**src/rtl/scrambler_pkg.sv**
```systemverilog
// Shared symbols, LFSR constants and the per-byte scrambling step
// for the DisplayPort main-link scrambler.
package scrambler_pkg;

    localparam int          SR_INTERVAL = 512;
    localparam logic [7:0]  SYM_BS      = 8'hBC;
    localparam logic [7:0]  SYM_SR      = 8'h1C;
    localparam logic [15:0] SCR_SEED    = 16'hFFFF;
    localparam logic [15:0] SCR_POLY    = 16'h0039;

    typedef struct packed {
        logic [7:0]  dat;
        logic [15:0] lfsr;
        logic        is_bs;
    } step_t;

    // One byte through the Galois LFSR; K symbols pass through unscrambled
    function automatic step_t scr_step(
        input logic [15:0] lfsr,
        input logic [7:0]  din,
        input logic        isk,
        input logic [15:0] poly
    );
        step_t       r;
        logic [15:0] l;
        logic [7:0]  k;
        l = lfsr;
        k = '0;
        for (int i = 0; i < 8; i++) begin
            k[i] = l[15];
            l    = {l[14:0], 1'b0} ^ (l[15] ? poly : 16'h0000);
        end
        r.dat   = isk ? din : din ^ k;
        r.lfsr  = l;
        r.is_bs = isk && (din == SYM_BS);
        return r;
    endfunction

endpackage

```
**src/rtl/scr_lane.sv**
```systemverilog
// One scrambler lane: two chained byte steps per clock, BS counter,
// SR substitution with LFSR reseed, and registered outputs.
module scr_lane
    import scrambler_pkg::*;
#(
    parameter int          SR_INTERVAL = scrambler_pkg::SR_INTERVAL,
    parameter logic [15:0] SEED        = SCR_SEED,
    parameter logic [15:0] POLY        = SCR_POLY
) (
    input  logic        dpclk,
    input  logic        reset,
    input  logic        scren,
    input  logic [15:0] indat,
    input  logic [1:0]  inisk,
    output logic [15:0] scrdat,
    output logic [1:0]  scrisk
);

    localparam int             CW      = $clog2(SR_INTERVAL);
    localparam logic [CW-1:0]  CNT_MAX = CW'(SR_INTERVAL - 1);

    logic [15:0]   lfsr;
    logic [CW-1:0] cnt;

    step_t         s0;
    step_t         s1;
    logic [7:0]    o0;
    logic [7:0]    o1;
    logic [15:0]   l1;
    logic [15:0]   lfsr_nxt;
    logic [CW-1:0] c1;
    logic [CW-1:0] cnt_nxt;

    // Low byte first; an SR in the low byte reseeds before the high byte
    always_comb begin
        s0       = scr_step(lfsr, indat[7:0], inisk[0], POLY);
        o0       = s0.dat;
        l1       = s0.lfsr;
        c1       = cnt;
        if (s0.is_bs) begin
            if (cnt == '0) begin
                o0 = SYM_SR;
                l1 = SEED;
            end
            c1 = (cnt == CNT_MAX) ? '0 : cnt + CW'(1);
        end
        s1       = scr_step(l1, indat[15:8], inisk[1], POLY);
        o1       = s1.dat;
        lfsr_nxt = s1.lfsr;
        cnt_nxt  = c1;
        if (s1.is_bs) begin
            if (c1 == '0) begin
                o1       = SYM_SR;
                lfsr_nxt = SEED;
            end
            cnt_nxt = (c1 == CNT_MAX) ? '0 : c1 + CW'(1);
        end
    end

    always_ff @(posedge dpclk or posedge reset) begin
        if (reset) begin
            scrdat <= '0;
            scrisk <= '0;
            lfsr   <= SEED;
            cnt    <= '0;
        end else if (scren) begin
            scrdat <= {o1, o0};
            scrisk <= inisk;
            lfsr   <= lfsr_nxt;
            cnt    <= cnt_nxt;
        end else begin
            scrdat <= indat;
            scrisk <= inisk;
            lfsr   <= SEED;
            cnt    <= '0;
        end
    end

endmodule

```
**src/rtl/scrambler.sv**
```systemverilog
// Two-lane DisplayPort main-link scrambler feeding the phy output mux.
// Each lane keeps its own LFSR and BS counter.
module scrambler
    import scrambler_pkg::*;
#(
    parameter int          SR_INTERVAL = scrambler_pkg::SR_INTERVAL,
    parameter logic [15:0] SEED        = SCR_SEED,
    parameter logic [15:0] POLY        = SCR_POLY
) (
    input  logic        dpclk,
    input  logic        reset,
    input  logic        scren,
    input  logic [15:0] indat0,
    input  logic [1:0]  inisk0,
    input  logic [15:0] indat1,
    input  logic [1:0]  inisk1,
    output logic [15:0] scrdat0,
    output logic [1:0]  scrisk0,
    output logic [15:0] scrdat1,
    output logic [1:0]  scrisk1
);

    scr_lane #(
        .SR_INTERVAL (SR_INTERVAL),
        .SEED        (SEED),
        .POLY        (POLY)
    ) u_lane0 (
        .dpclk  (dpclk),
        .reset  (reset),
        .scren  (scren),
        .indat  (indat0),
        .inisk  (inisk0),
        .scrdat (scrdat0),
        .scrisk (scrisk0)
    );

    scr_lane #(
        .SR_INTERVAL (SR_INTERVAL),
        .SEED        (SEED),
        .POLY        (POLY)
    ) u_lane1 (
        .dpclk  (dpclk),
        .reset  (reset),
        .scren  (scren),
        .indat  (indat1),
        .inisk  (inisk1),
        .scrdat (scrdat1),
        .scrisk (scrisk1)
    );

endmodule

```
**config.mk**
```make
export PLATFORM = ihp-sg13g2
export DESIGN_NAME = scrambler
export DESIGN_NICKNAME = d
export VERILOG_FILES = /design/src/rtl/scrambler_pkg.sv /design/src/rtl/scr_lane.sv /design/src/rtl/scrambler.sv
export SDC_FILE = /design/constraint.sdc
export NUM_CORES = 1
export LEC_CHECK = 0
export BUFFER_PORTS_ARGS = -buffer_cell sg13g2_buf_2
export CAP_MARGIN = 25
export CORE_AREA = 17 17 138 141
export CTS_BUF_LIST = sg13g2_buf_4 sg13g2_buf_8
export DETAILED_ROUTE_END_ITERATION = 6
export DIE_AREA = 0 0 155 158
export PLACE_DENSITY = 0.83
export SYNTH_ARGS = -nofsm -noshare
export SYNTH_HDL_FRONTEND = slang
export SYNTH_SLANG_ARGS = --single-unit
```
**constraint.sdc**
```tcl
create_clock -name dpclk -period 4.2 [get_ports dpclk]
set_input_delay 0.21 -clock dpclk [delete_from_list [all_inputs] [get_ports dpclk]]
set_output_delay 0.21 -clock dpclk [all_outputs]
set_load 0.05 [all_outputs]
```
==> run_results.csv, run 1 <==
group,metric,value,unit
outcome,outcome,"finished, violations left",
outcome,failed_checks,"max-fanout violations",
sta,fin_tns_setup,0,ns
cells_and_area,fill_cells,678,
clock_tree,clk_pin_slew_worst_paths,0.04,ns
cells_and_area,nets,595,
placement,dpl.hpwl,11300,um
routing,drt_iter0_drc,174,
logic_synthesis,synth.distinct_cells,30,
cells_and_area,drive_gt1_share,17.9,%
critical_path,cp-end-kind,"flip-flop",
min_path,hp-class,"primary input to flip-flop",
critical_path,worstSetupPathType,"primary input to flip-flop",
global_route,grtUsageTotal,8.28,%
sta,rsz0062_at_grt,"false",
critical_path,cp.arrival,1.86,ns
clock_tree,post-cts-setup-buffers,0,
cells_and_area,final_common_cell,"dfrbpq_1",
routing,drc,0,
clock_tree,cts.path.max_buffers,2,
routing,antenna_left,0,
floorplan,taps,0,
flow_run,maxCapViolations,0,
logic_synthesis,yosys_warnings,1,
power,p_total,3.18,mW
critical_path,worst_setup_path_start_kind,"primary input",
logic_synthesis,synth.area.top_cells,"dfrbpq_1, xnor2_1, xor2_1",
sta,finalCritPeriodShare,39.5,%
logic_synthesis,yosys.area.top_type,"dfrbpq_1",
floorplan,rows,32,
cells_and_area,regArea,4210,um^2
critical_path,crit_required,4.41,ns
cells_and_area,area_delta_synth_final,13.1,%
sta,fin_skew,0.00605,ns
power,comb_power_share,36.2,%
sta,worst_slack,2.54,ns
clock_tree,cts-resized-gates,0,
global_route,grt_max_degree,17,
cells_and_area,antennaDiodeCount,0,
clock_tree,clk_latency,0.34,ns
critical_path,worstPathMaxFanout,8,
power,power.leakage,382,nW
clock_tree,clock_sinks,86,
placement,gp_congestion,0.483,
sta,setup_viol,0,
floorplan,die_h,158,um
global_route,grt_pass1_wl,22700,um
floorplan,die-area,24500,um^2
global_route,antenna_found_initial,0,
logic_synthesis,syn_inst,461,
routing,wl_per_cell,25.8,um
logic_synthesis,syn_area_per_cell,18.3,um^2
routing,routed_wl,14500,um
power,power_switching_share,29.5,%
clock_tree,cts_buffers,17,
power,clock_power_share,15.7,%
floorplan,coreArea,14600,um^2
cells_and_area,most-common-layout-cells,"dfrbpq_1, xnor2_1, buf_2, nor2_1, xor2_1",
cells_and_area,multi_input_area,3810,um^2
floorplan,initial_core_util,57.7,%
clock_tree,ctsRootBufferMaster,"buf_4",
sta,worstMarginPinSlew,0.435,ns
sta,hold_violations,0,
sta,fmax,603,MHz
clock_tree,cts_tree,"built",
sta,hold_ws,0.0281,ns
global_route,first_global_vias,3399,
power,ir_drop,5.74,mV
power,pwr_density_cell,334,nW/um^2
cells_and_area,utilization,65.3,%
placement,io_buffers,74,
sta,slew_viol_final,0,
power,power.internal,2.24,mW
logic_synthesis,ys_ff_latch,86,
power,power_frac_seq,48.1,%
logic_synthesis,seq_area_frac_synth,50.1,%
routing,drt_pre_antenna_iters,4,
logic_synthesis,syn_nets,500,
floorplan,die_w,155,um
clock_tree,h-tree-depth,4,
sta,drv_fanout,1,
placement,pre_cts_ws,2.58,ns
routing,vias,3378,
floorplan,ios,75,
global_route,grt_overflow,0,
sta,slew_headroom,82.6,%
logic_synthesis,synth_top_area_share,50.1,%
power,power.switching,0.938,mW
routing,vias_per_cell,5.99,
sta,period_needed,1.66,ns
logic_synthesis,syn_area,8420,um^2
area by class of cell:
cell class | count | area share [%]
Clock inverter | 10 | 0.572
Clock buffer | 17 | 4.12
Timing Repair Buffer | 106 | 10.4
Multi-Input combinational cell | 334 | 40.0
Inverter | 11 | 0.629
Sequential cell | 86 | 44.3
worst paths after layout:
kind	from	endpoint	slack (ns)	depth (start not counted)
worst max-delay path	inisk0[0]	u_lane0.cnt[6]	2.54	9
worst min-delay path	indat1[9]	u_lane1.scrdat[9]	0.03	2
worst max register to register	u_lane0.cnt[1]	u_lane0.lfsr[11]	2.68	6
worst min register to register	u_lane1.cnt[4]	u_lane1.cnt[4]	0.35	2
max in group asynchronous	reset	u_lane1.cnt[7]	2.92	7
min in group asynchronous	reset	u_lane0.scrdat[5]	0.16	2
metrics by stage:
stage                     cell area (um^2)  std cells
after floorplan                       8420        461
final                                 9520        564
after detailed placement              8910        527
after CTS                             9420        558
after global routing                  9520        564
after global placement                8910        527
cells by family (layout without fill, tap and decap cells):
kind of cell           count (synthesis)  count (layout)  share of synthesized area (%)
multiplexers                           4               4                          0.862
AND/OR/NAND/NOR                      139             139                           15.6
XOR/XNOR                             119             119                           20.5
buffers and inverters                 41             144                           4.70
flip-flops                            86              86                           50.1
AO/OA/AOI/OAI                         72              72                           8.28
sequential cells by signal, indices dropped and copies added (netlist names):
name and cells:
u_lane0.lfsr 16, u_lane0.cnt 9, u_lane1.scrisk 2, u_lane0.scrdat 16
u_lane1.cnt 9, u_lane1.scrdat 16, u_lane0.scrisk 2, u_lane1.lfsr 16
worst max-delay path, cell delays in order:
cell,delay (ns)
dlygate4sd3_1,0.34
buf_2,0.09
nand3b_1,0.13
nor4_2,0.37
nand3_1,0.16
a21o_1,0.18
buf_1,0.15
or3_1,0.16
a21oi_1,0.07
power groups by stage:
stage               logic [mW]  registers, mW  clock network (mW)
global route              1.25           1.55               0.540
global placement          1.11           1.53                   0
detailed placement        1.13           1.54                   0
CTS                       1.15           1.53               0.508
floorplan                0.843           1.60                   0
finish                    1.15           1.53               0.501
per-layer routing:
metal,wire length (um),vias to the layer above,GRT usage [%]
Metal3,5910,58,11.7
Metal5,0,-,0
Metal2,8330,1535,22.9
Metal1,-,1785,-
Metal4,294,0,0.0382
cells in the mapped netlist:
| library cell | number |
|---|---|
| and4_1 | 2 |
| nor2_1 | 47 |
| and3_1 | 3 |
| buf_4 | 6 |
| nand3_1 | 9 |
| nor4_2 | 5 |
| nor3_1 | 9 |
| buf_2 | 5 |
| dfrbpq_1 | 86 |
| and2_1 | 6 |
| xnor2_1 | 75 |
| buf_8 | 4 |
| or4_1 | 2 |
| or2_1 | 2 |
| nand3b_1 | 3 |
| and4_2 | 1 |
| inv_1 | 11 |
| nor4_1 | 1 |
| or3_1 | 7 |
| buf_1 | 15 |
| xor2_1 | 44 |
| mux2_1 | 4 |
| nor2b_1 | 2 |
| nand2_2 | 4 |
| a21o_1 | 12 |
| nand2b_1 | 12 |
| nand4_1 | 8 |
| a21oi_1 | 43 |
| o21ai_1 | 17 |
| nand2_1 | 16 |
timing repair:
| item | 4_1_cts | 5_1_grt |
|---|---|---|
| hold endpoints to repair | 4 | 6 |
| hold buffers | 4 | 6 |
| setup endpoints to repair | 0 | 0 |
(Power assumes the default switching activity.)
==> inputs of run 2 (changes only) <==
- CORE_AREA: 17 17 138 141 -> 17 17 145 148
- DIE_AREA: 0 0 155 158 -> 0 0 162 165
- PLACE_DENSITY: 0.83 -> 0.78
- clock period: 4.2 -> 1.33 ns (I/O delays scaled with it)
==> run_results.csv, run 2 (synthesis gave the netlist of run 1 again) <==
group,metric,value,unit
outcome,outcome,"finished, violations left",
outcome,failed_checks,"max-fanout violations, negative setup slack",
critical_path,r2r_cells,7,
placement,dpl.cell_count,552,
critical_path,r2r_start,"u_lane0.cnt[3]",
power,power.leakage,458,nW
cells_and_area,antennaDiodeCount,0,
clock_tree,ctsRootBufferMaster,"buf_4",
sta,drv_fanout,1,
clock_tree,cts.path.max_buffers,2,
critical_path,cp-startpoint,"indat0[9]",
floorplan,die_w,162,um
sta,worstMarginPinSlew,0.281,ns
cells_and_area,fill_cells,778,
cells_and_area,final_common_cell,"dfrbpq_1",
sta,fin_tns_setup,-0.00228,ns
global_route,antenna_found_initial,0,
floorplan,ios,75,
floorplan,initial_core_util,51.3,%
cells_and_area,most-common-layout-cells,"dfrbpq_1, buf_2, xnor2_1, buf_1, nor2_1",
critical_path,rrSetupSlack,0.08,ns
critical_path,worstPathMaxFanout,5,
routing,drt_iter0_drc,209,
routing,vias,3617,
placement,gp_congestion,0.453,
routing,drt_pre_antenna_iters,4,
critical_path,cp.arrival,1.54,ns
clock_tree,cts_tree,"built",
power,power.internal,7.18,mW
critical_path,r2r_end,"u_lane0.scrdat[13]",
cells_and_area,final_cell_area,10400,um^2
sta,hold_ws,0.0339,ns
power,power.switching,3.01,mW
clock_tree,clk_latency,0.33,ns
flow_run,maxCapViolations,0,
cells_and_area,multi_input_area,3850,um^2
critical_path,worst_setup_path_start_kind,"primary input",
power,clock_power_share,15.5,%
cells_and_area,area_delta_synth_final,23.3,%
critical_path,worstSetupPathType,"primary input to flip-flop",
floorplan,die-area,26700,um^2
sta,hold_violations,0,
critical_path,setup.worst_path.end,"u_lane0.cnt[8]",
routing,drc,0,
power,pwr_density_cell,982,nW/um^2
sta,worst_slack,-0.00228,ns
cells_and_area,regArea,4210,um^2
placement,io_buffers,74,
critical_path,cp-end-kind,"flip-flop",
routing,wl_per_cell,24.4,um
floorplan,coreArea,16400,um^2
clock_tree,cts_buffers,17,
critical_path,crit_required,1.54,ns
sta,period_needed,1.33,ns
routing,routed_wl,15400,um
sta,rsz0062_at_grt,"true",
power,comb_power_share,37.4,%
power,power_frac_seq,47.1,%
sta,fmax,751,MHz
placement,dpl.hpwl,10900,um
clock_tree,clock_sinks,86,
clock_tree,clk_pin_slew_worst_paths,0.03,ns
sta,setup_viol,1,
global_route,grt_pass1_wl,24200,um
routing,vias_per_cell,5.72,
floorplan,rows,34,
clock_tree,h-tree-depth,4,
floorplan,taps,0,
cells_and_area,drive_gt1_share,20.1,%
floorplan,die_h,165,um
global_route,grt_max_degree,17,
global_route,grt_overflow,0,
cells_and_area,nets,663,
routing,antenna_left,0,
global_route,first_global_vias,3775,
power,power_switching_share,29.5,%
sta,finalCritPeriodShare,100,%
power,ir_drop,11.1,mV
sta,slew_headroom,88.8,%
sta,fin_skew,0.00679,ns
placement,place_area,9120,um^2
cells_and_area,instances_no_fill,632,
global_route,grtUsageTotal,7.94,%
min_path,hp-class,"primary input to flip-flop",
sta,slew_viol_final,0,
-- run 2: area by class of cell --
| type | count | area share [%] |
|---|---|---|
| Sequential cell | 86 | 40.6 |
| Timing Repair Buffer | 174 | 17.4 |
| Inverter | 11 | 0.595 |
| Multi-Input combinational cell | 334 | 37.1 |
| Clock inverter | 10 | 0.525 |
| Clock buffer | 17 | 3.78 |
-- run 2: worst min path at each step --
stage,start,endpoint,slack [ns],cells past startpoint
CTS,indat1[15],u_lane1.scrdat[15],0.02,3
global route,indat1[15],u_lane1.scrdat[15],0.02,3
global placement,inisk1[1],u_lane1.scrisk[1],0.19,1
floorplan,inisk0[0],u_lane0.scrisk[0],0.1,0
finish,indat1[15],u_lane1.scrdat[15],0.03,3
detailed placement,inisk1[1],u_lane1.scrisk[1],0.19,1
-- run 2: routing by layer --
layer   share of wire, %  track usage, %  wire length [um]
Metal4               1.7           0.105               264
Metal5                 0               0                 0
Metal2                57            20.8              8760
Metal3                41            12.0              6400
-- run 2: timing repair --
action / 4_1_cts / 5_1_grt
hold buffers: 37 / 0
setup buffers: 0 / 16
gates resized for setup: 0 / 20
endpoints found under the hold margin: 37 / 0
setup endpoints to repair: 0 / 44
-- run 2: critical path, stage by stage --
cell and delay (ns):
dlygate4sd3_1 0.36, buf_2 0.08, nand2b_1 0.11, nor4_2 0.27
buf_1 0.14, nand2_1 0.08, o21ai_1 0.13, nor2b_2 0.14
mux2_1 0.16
-- run 2: power groups by stage --
| stage | clock, mW | combinational (mW) | sequential [mW] |
|---|---|---|---|
| after detailed placement | 0 | 3.65 | 4.83 |
| final | 1.58 | 3.80 | 4.80 |
| after floorplan | 0 | 2.66 | 5.05 |
| after global routing | 1.72 | 4.19 | 4.86 |
| after global placement | 0 | 3.58 | 4.82 |
| after CTS | 1.61 | 3.76 | 4.80 |
-- run 2: metrics by stage --
step | total power [mW] | util, % | setup WS, ns
final | 10.2 | 63.2 | -0.00228
after global routing | 10.8 | 63.2 | -0.0514
after CTS | 10.2 | 62.0 | 0.0125
after detailed placement | 8.48 | 55.6 | 0.0335
after global placement | 8.40 | 55.6 | 0.0453
after floorplan | 7.71 | - | 0.155
==> inputs of run 3 (changes only) <==
- CAP_MARGIN: 25 -> 20
- clock period: 1.33 -> 1.11 ns (I/O delays scaled with it)
==> run_results.csv, run 3 (synthesis gave the netlist of run 1 again) <==
group,metric,value,unit
floorplan,die_h,165,um
routing,routed_wl,17500,um
power,power_frac_seq,43.7,%
sta,fin_skew,0.00843,ns
sta,hold_violations,0,
critical_path,crit_path_max_incr_delay,0.19,ns
power,clock_power_share,14.7,%
global_route,grt_pass1_wl,27500,um
sta,worst_slack,-0.108,ns
clock_tree,ctsRootBufferMaster,"buf_4",
routing,metal2Wirelength,10100,um
routing,topRoutingLayerUsed,"Metal4",
global_route,grt_max_degree,17,
routing,metal3WireLength,6670,um
routing,vias,4073,
clock_tree,clk_pin_slew_worst_paths,0.04,ns
floorplan,rows,34,
clock_tree,cts.path.max_buffers,2,
clock_tree,cts_buffers,17,
critical_path,rrSetupSlack,-0.11,ns
clock_tree,h-tree-depth,4,
clock_tree,cts_tree,"built",
cells_and_area,most-common-layout-cells,"buf_1, buf_2, xnor2_1, dfrbpq_1, xor2_1",
critical_path,r2r_end,"u_lane0.scrdat[15]",
routing,wl_metal4,784,um
routing,drc,0,
placement,io_buffers,74,
cells_and_area,final_common_cell,"buf_1",
power,power.internal,9.03,mW
flow_run,maxCapViolations,0,
floorplan,ios,75,
clock_tree,clock_sinks,86,
critical_path,worstPathMaxFanout,3,
cells_and_area,nets,730,
critical_path,worstSetupPathType,"flip-flop to flip-flop",
cells_and_area,multi_input_area,4020,um^2
placement,dpl.hpwl,12700,um
sta,slew_headroom,89.3,%
global_route,first_global_vias,4099,
floorplan,die_w,162,um
cells_and_area,final_cell_area,11100,um^2
placement,gp_congestion,0.524,
power,comb_power_share,41.6,%
critical_path,r2r_start,"u_lane0.cnt[4]",
placement,place_area,9800,um^2
power,power.leakage,420,nW
sta,finalCritPeriodShare,110,%
critical_path,cp-startpoint,"u_lane0.cnt[4]",
critical_path,worstPathCellList,"and4_1, nand3_1, nor3_2, buf_1, buf_1, o21ai_1, a21oi_1, o21ai_1",
critical_path,cp-end-kind,"flip-flop",
power,ir_drop,10.0,mV
critical_path,cpMaxStageDelayCell,"dfrbpq_2",
routing,vias_per_cell,5.83,
critical_path,r2r_cells,8,
critical_path,worst_setup_path_start_kind,"flip-flop",
outcome,outcome,"finished, violations left",
sta,setup_viol,47,
critical_path,setup.worst_path.end,"u_lane0.scrdat[15]",
sta,rsz0062_at_grt,"true",
cells_and_area,utilization,67.9,%
clock_tree,clk_latency,0.34,ns
routing,drt_iter0_drc,295,
cells_and_area,area_delta_synth_final,32.4,%
sta,worstMarginPinSlew,0.268,ns
min_path,hp-class,"primary input to flip-flop",
cells_and_area,antennaDiodeCount,0,
cells_and_area,regArea,4230,um^2
routing,antenna_left,0,
floorplan,initial_core_util,51.3,%
global_route,grtUsageTotal,9.15,%
power,pwr_density_cell,1180,nW/um^2
sta,fmax,821,MHz
floorplan,coreArea,16400,um^2
sta,drv_fanout,1,
routing,wl_per_cell,25.1,um
power,power.switching,4.08,mW
cells_and_area,drive_gt1_share,25.9,%
routing,drt_pre_antenna_iters,4,
cells_and_area,fill_cells,723,
global_route,antenna_found_initial,0,
power,power_switching_share,31.1,%
floorplan,die-area,26700,um^2
power,p_total,13.1,mW
sta,slew_viol_final,0,
floorplan,taps,0,
critical_path,crit_required,1.32,ns
outcome,failed_checks,"max-fanout violations, negative setup slack",
global_route,grt_overflow,0,
sta,period_needed,1.22,ns
critical_path,cp.arrival,1.43,ns
run 3: cell type report:
cell class | count | share of cell area [%]
flip-flops and latches | 86 | 38.0
multi-input cells | 334 | 36.1
repair buffers | 241 | 21.4
clock buffers | 17 | 3.52
inverters | 11 | 0.554
clock inverters | 10 | 0.489
run 3: power by group through the flow:
stage	registers, mW	clock network [mW]	logic [mW]
3_3_place_gp	5.73	0	4.62
2_1_floorplan	6.05	0	3.35
3_5_place_dp	5.75	0	4.82
5_1_grt	5.79	2.09	5.92
6_report	5.73	1.93	5.46
4_1_cts	5.72	1.95	5.23
run 3: worst min path at each step:
stage	from	slack [ns]	endpoint	cells past startpoint
floorplan	inisk0[0]	0.09	u_lane0.scrisk[0]	0
global placement	indat1[10]	0.21	u_lane1.scrdat[10]	2
detailed placement	indat1[10]	0.22	u_lane1.scrdat[10]	2
CTS	indat1[5]	0.00001	u_lane1.scrdat[5]	3
global route	indat1[12]	0.00002	u_lane1.scrdat[12]	2
finish	indat1[12]	0.03	u_lane1.scrdat[12]	2
run 3: metrics by stage:
step                      worst slack (ns)  setup TNS, ns  cells  hold WS (ns)
after global placement             -0.0473         -0.849    622         0.213
after CTS                          -0.0415         -0.451    687     0.0000144
after detailed placement           -0.0806          -2.03    622         0.215
after global routing                -0.185          -5.33    699     0.0000153
final                               -0.108          -1.75    699        0.0314
after floorplan                    -0.0356         -0.182    461        0.0877
run 3: worst max-delay path: cells and delay by family (launching register included):
| family | cells | cell delay, ns |
|---|---|---|
| buffers and inverters | 2 | 0.18 |
| DFF | 1 | 0.19 |
| and+or+nand+nor | 3 | 0.47 |
| AOI/OAI and AO/OA | 3 | 0.26 |
run 3: what timing repair did:
item                                    in CTS  in global routing
pin swaps                                   19                 37
endpoints found under the hold margin       33                  3
hold buffers                                33                  3
endpoints found under the setup margin      36                 60
setup buffers                                5                 12
resized for setup                           23                 30
run 3: routing by layer:
metal | vias to the layer above | GRT usage, %
Metal3 | 121 | 12.5
Metal2 | 1892 | 25.7
Metal1 | 2060 | -
Metal4 | 0 | 0.192
Metal5 | - | 0
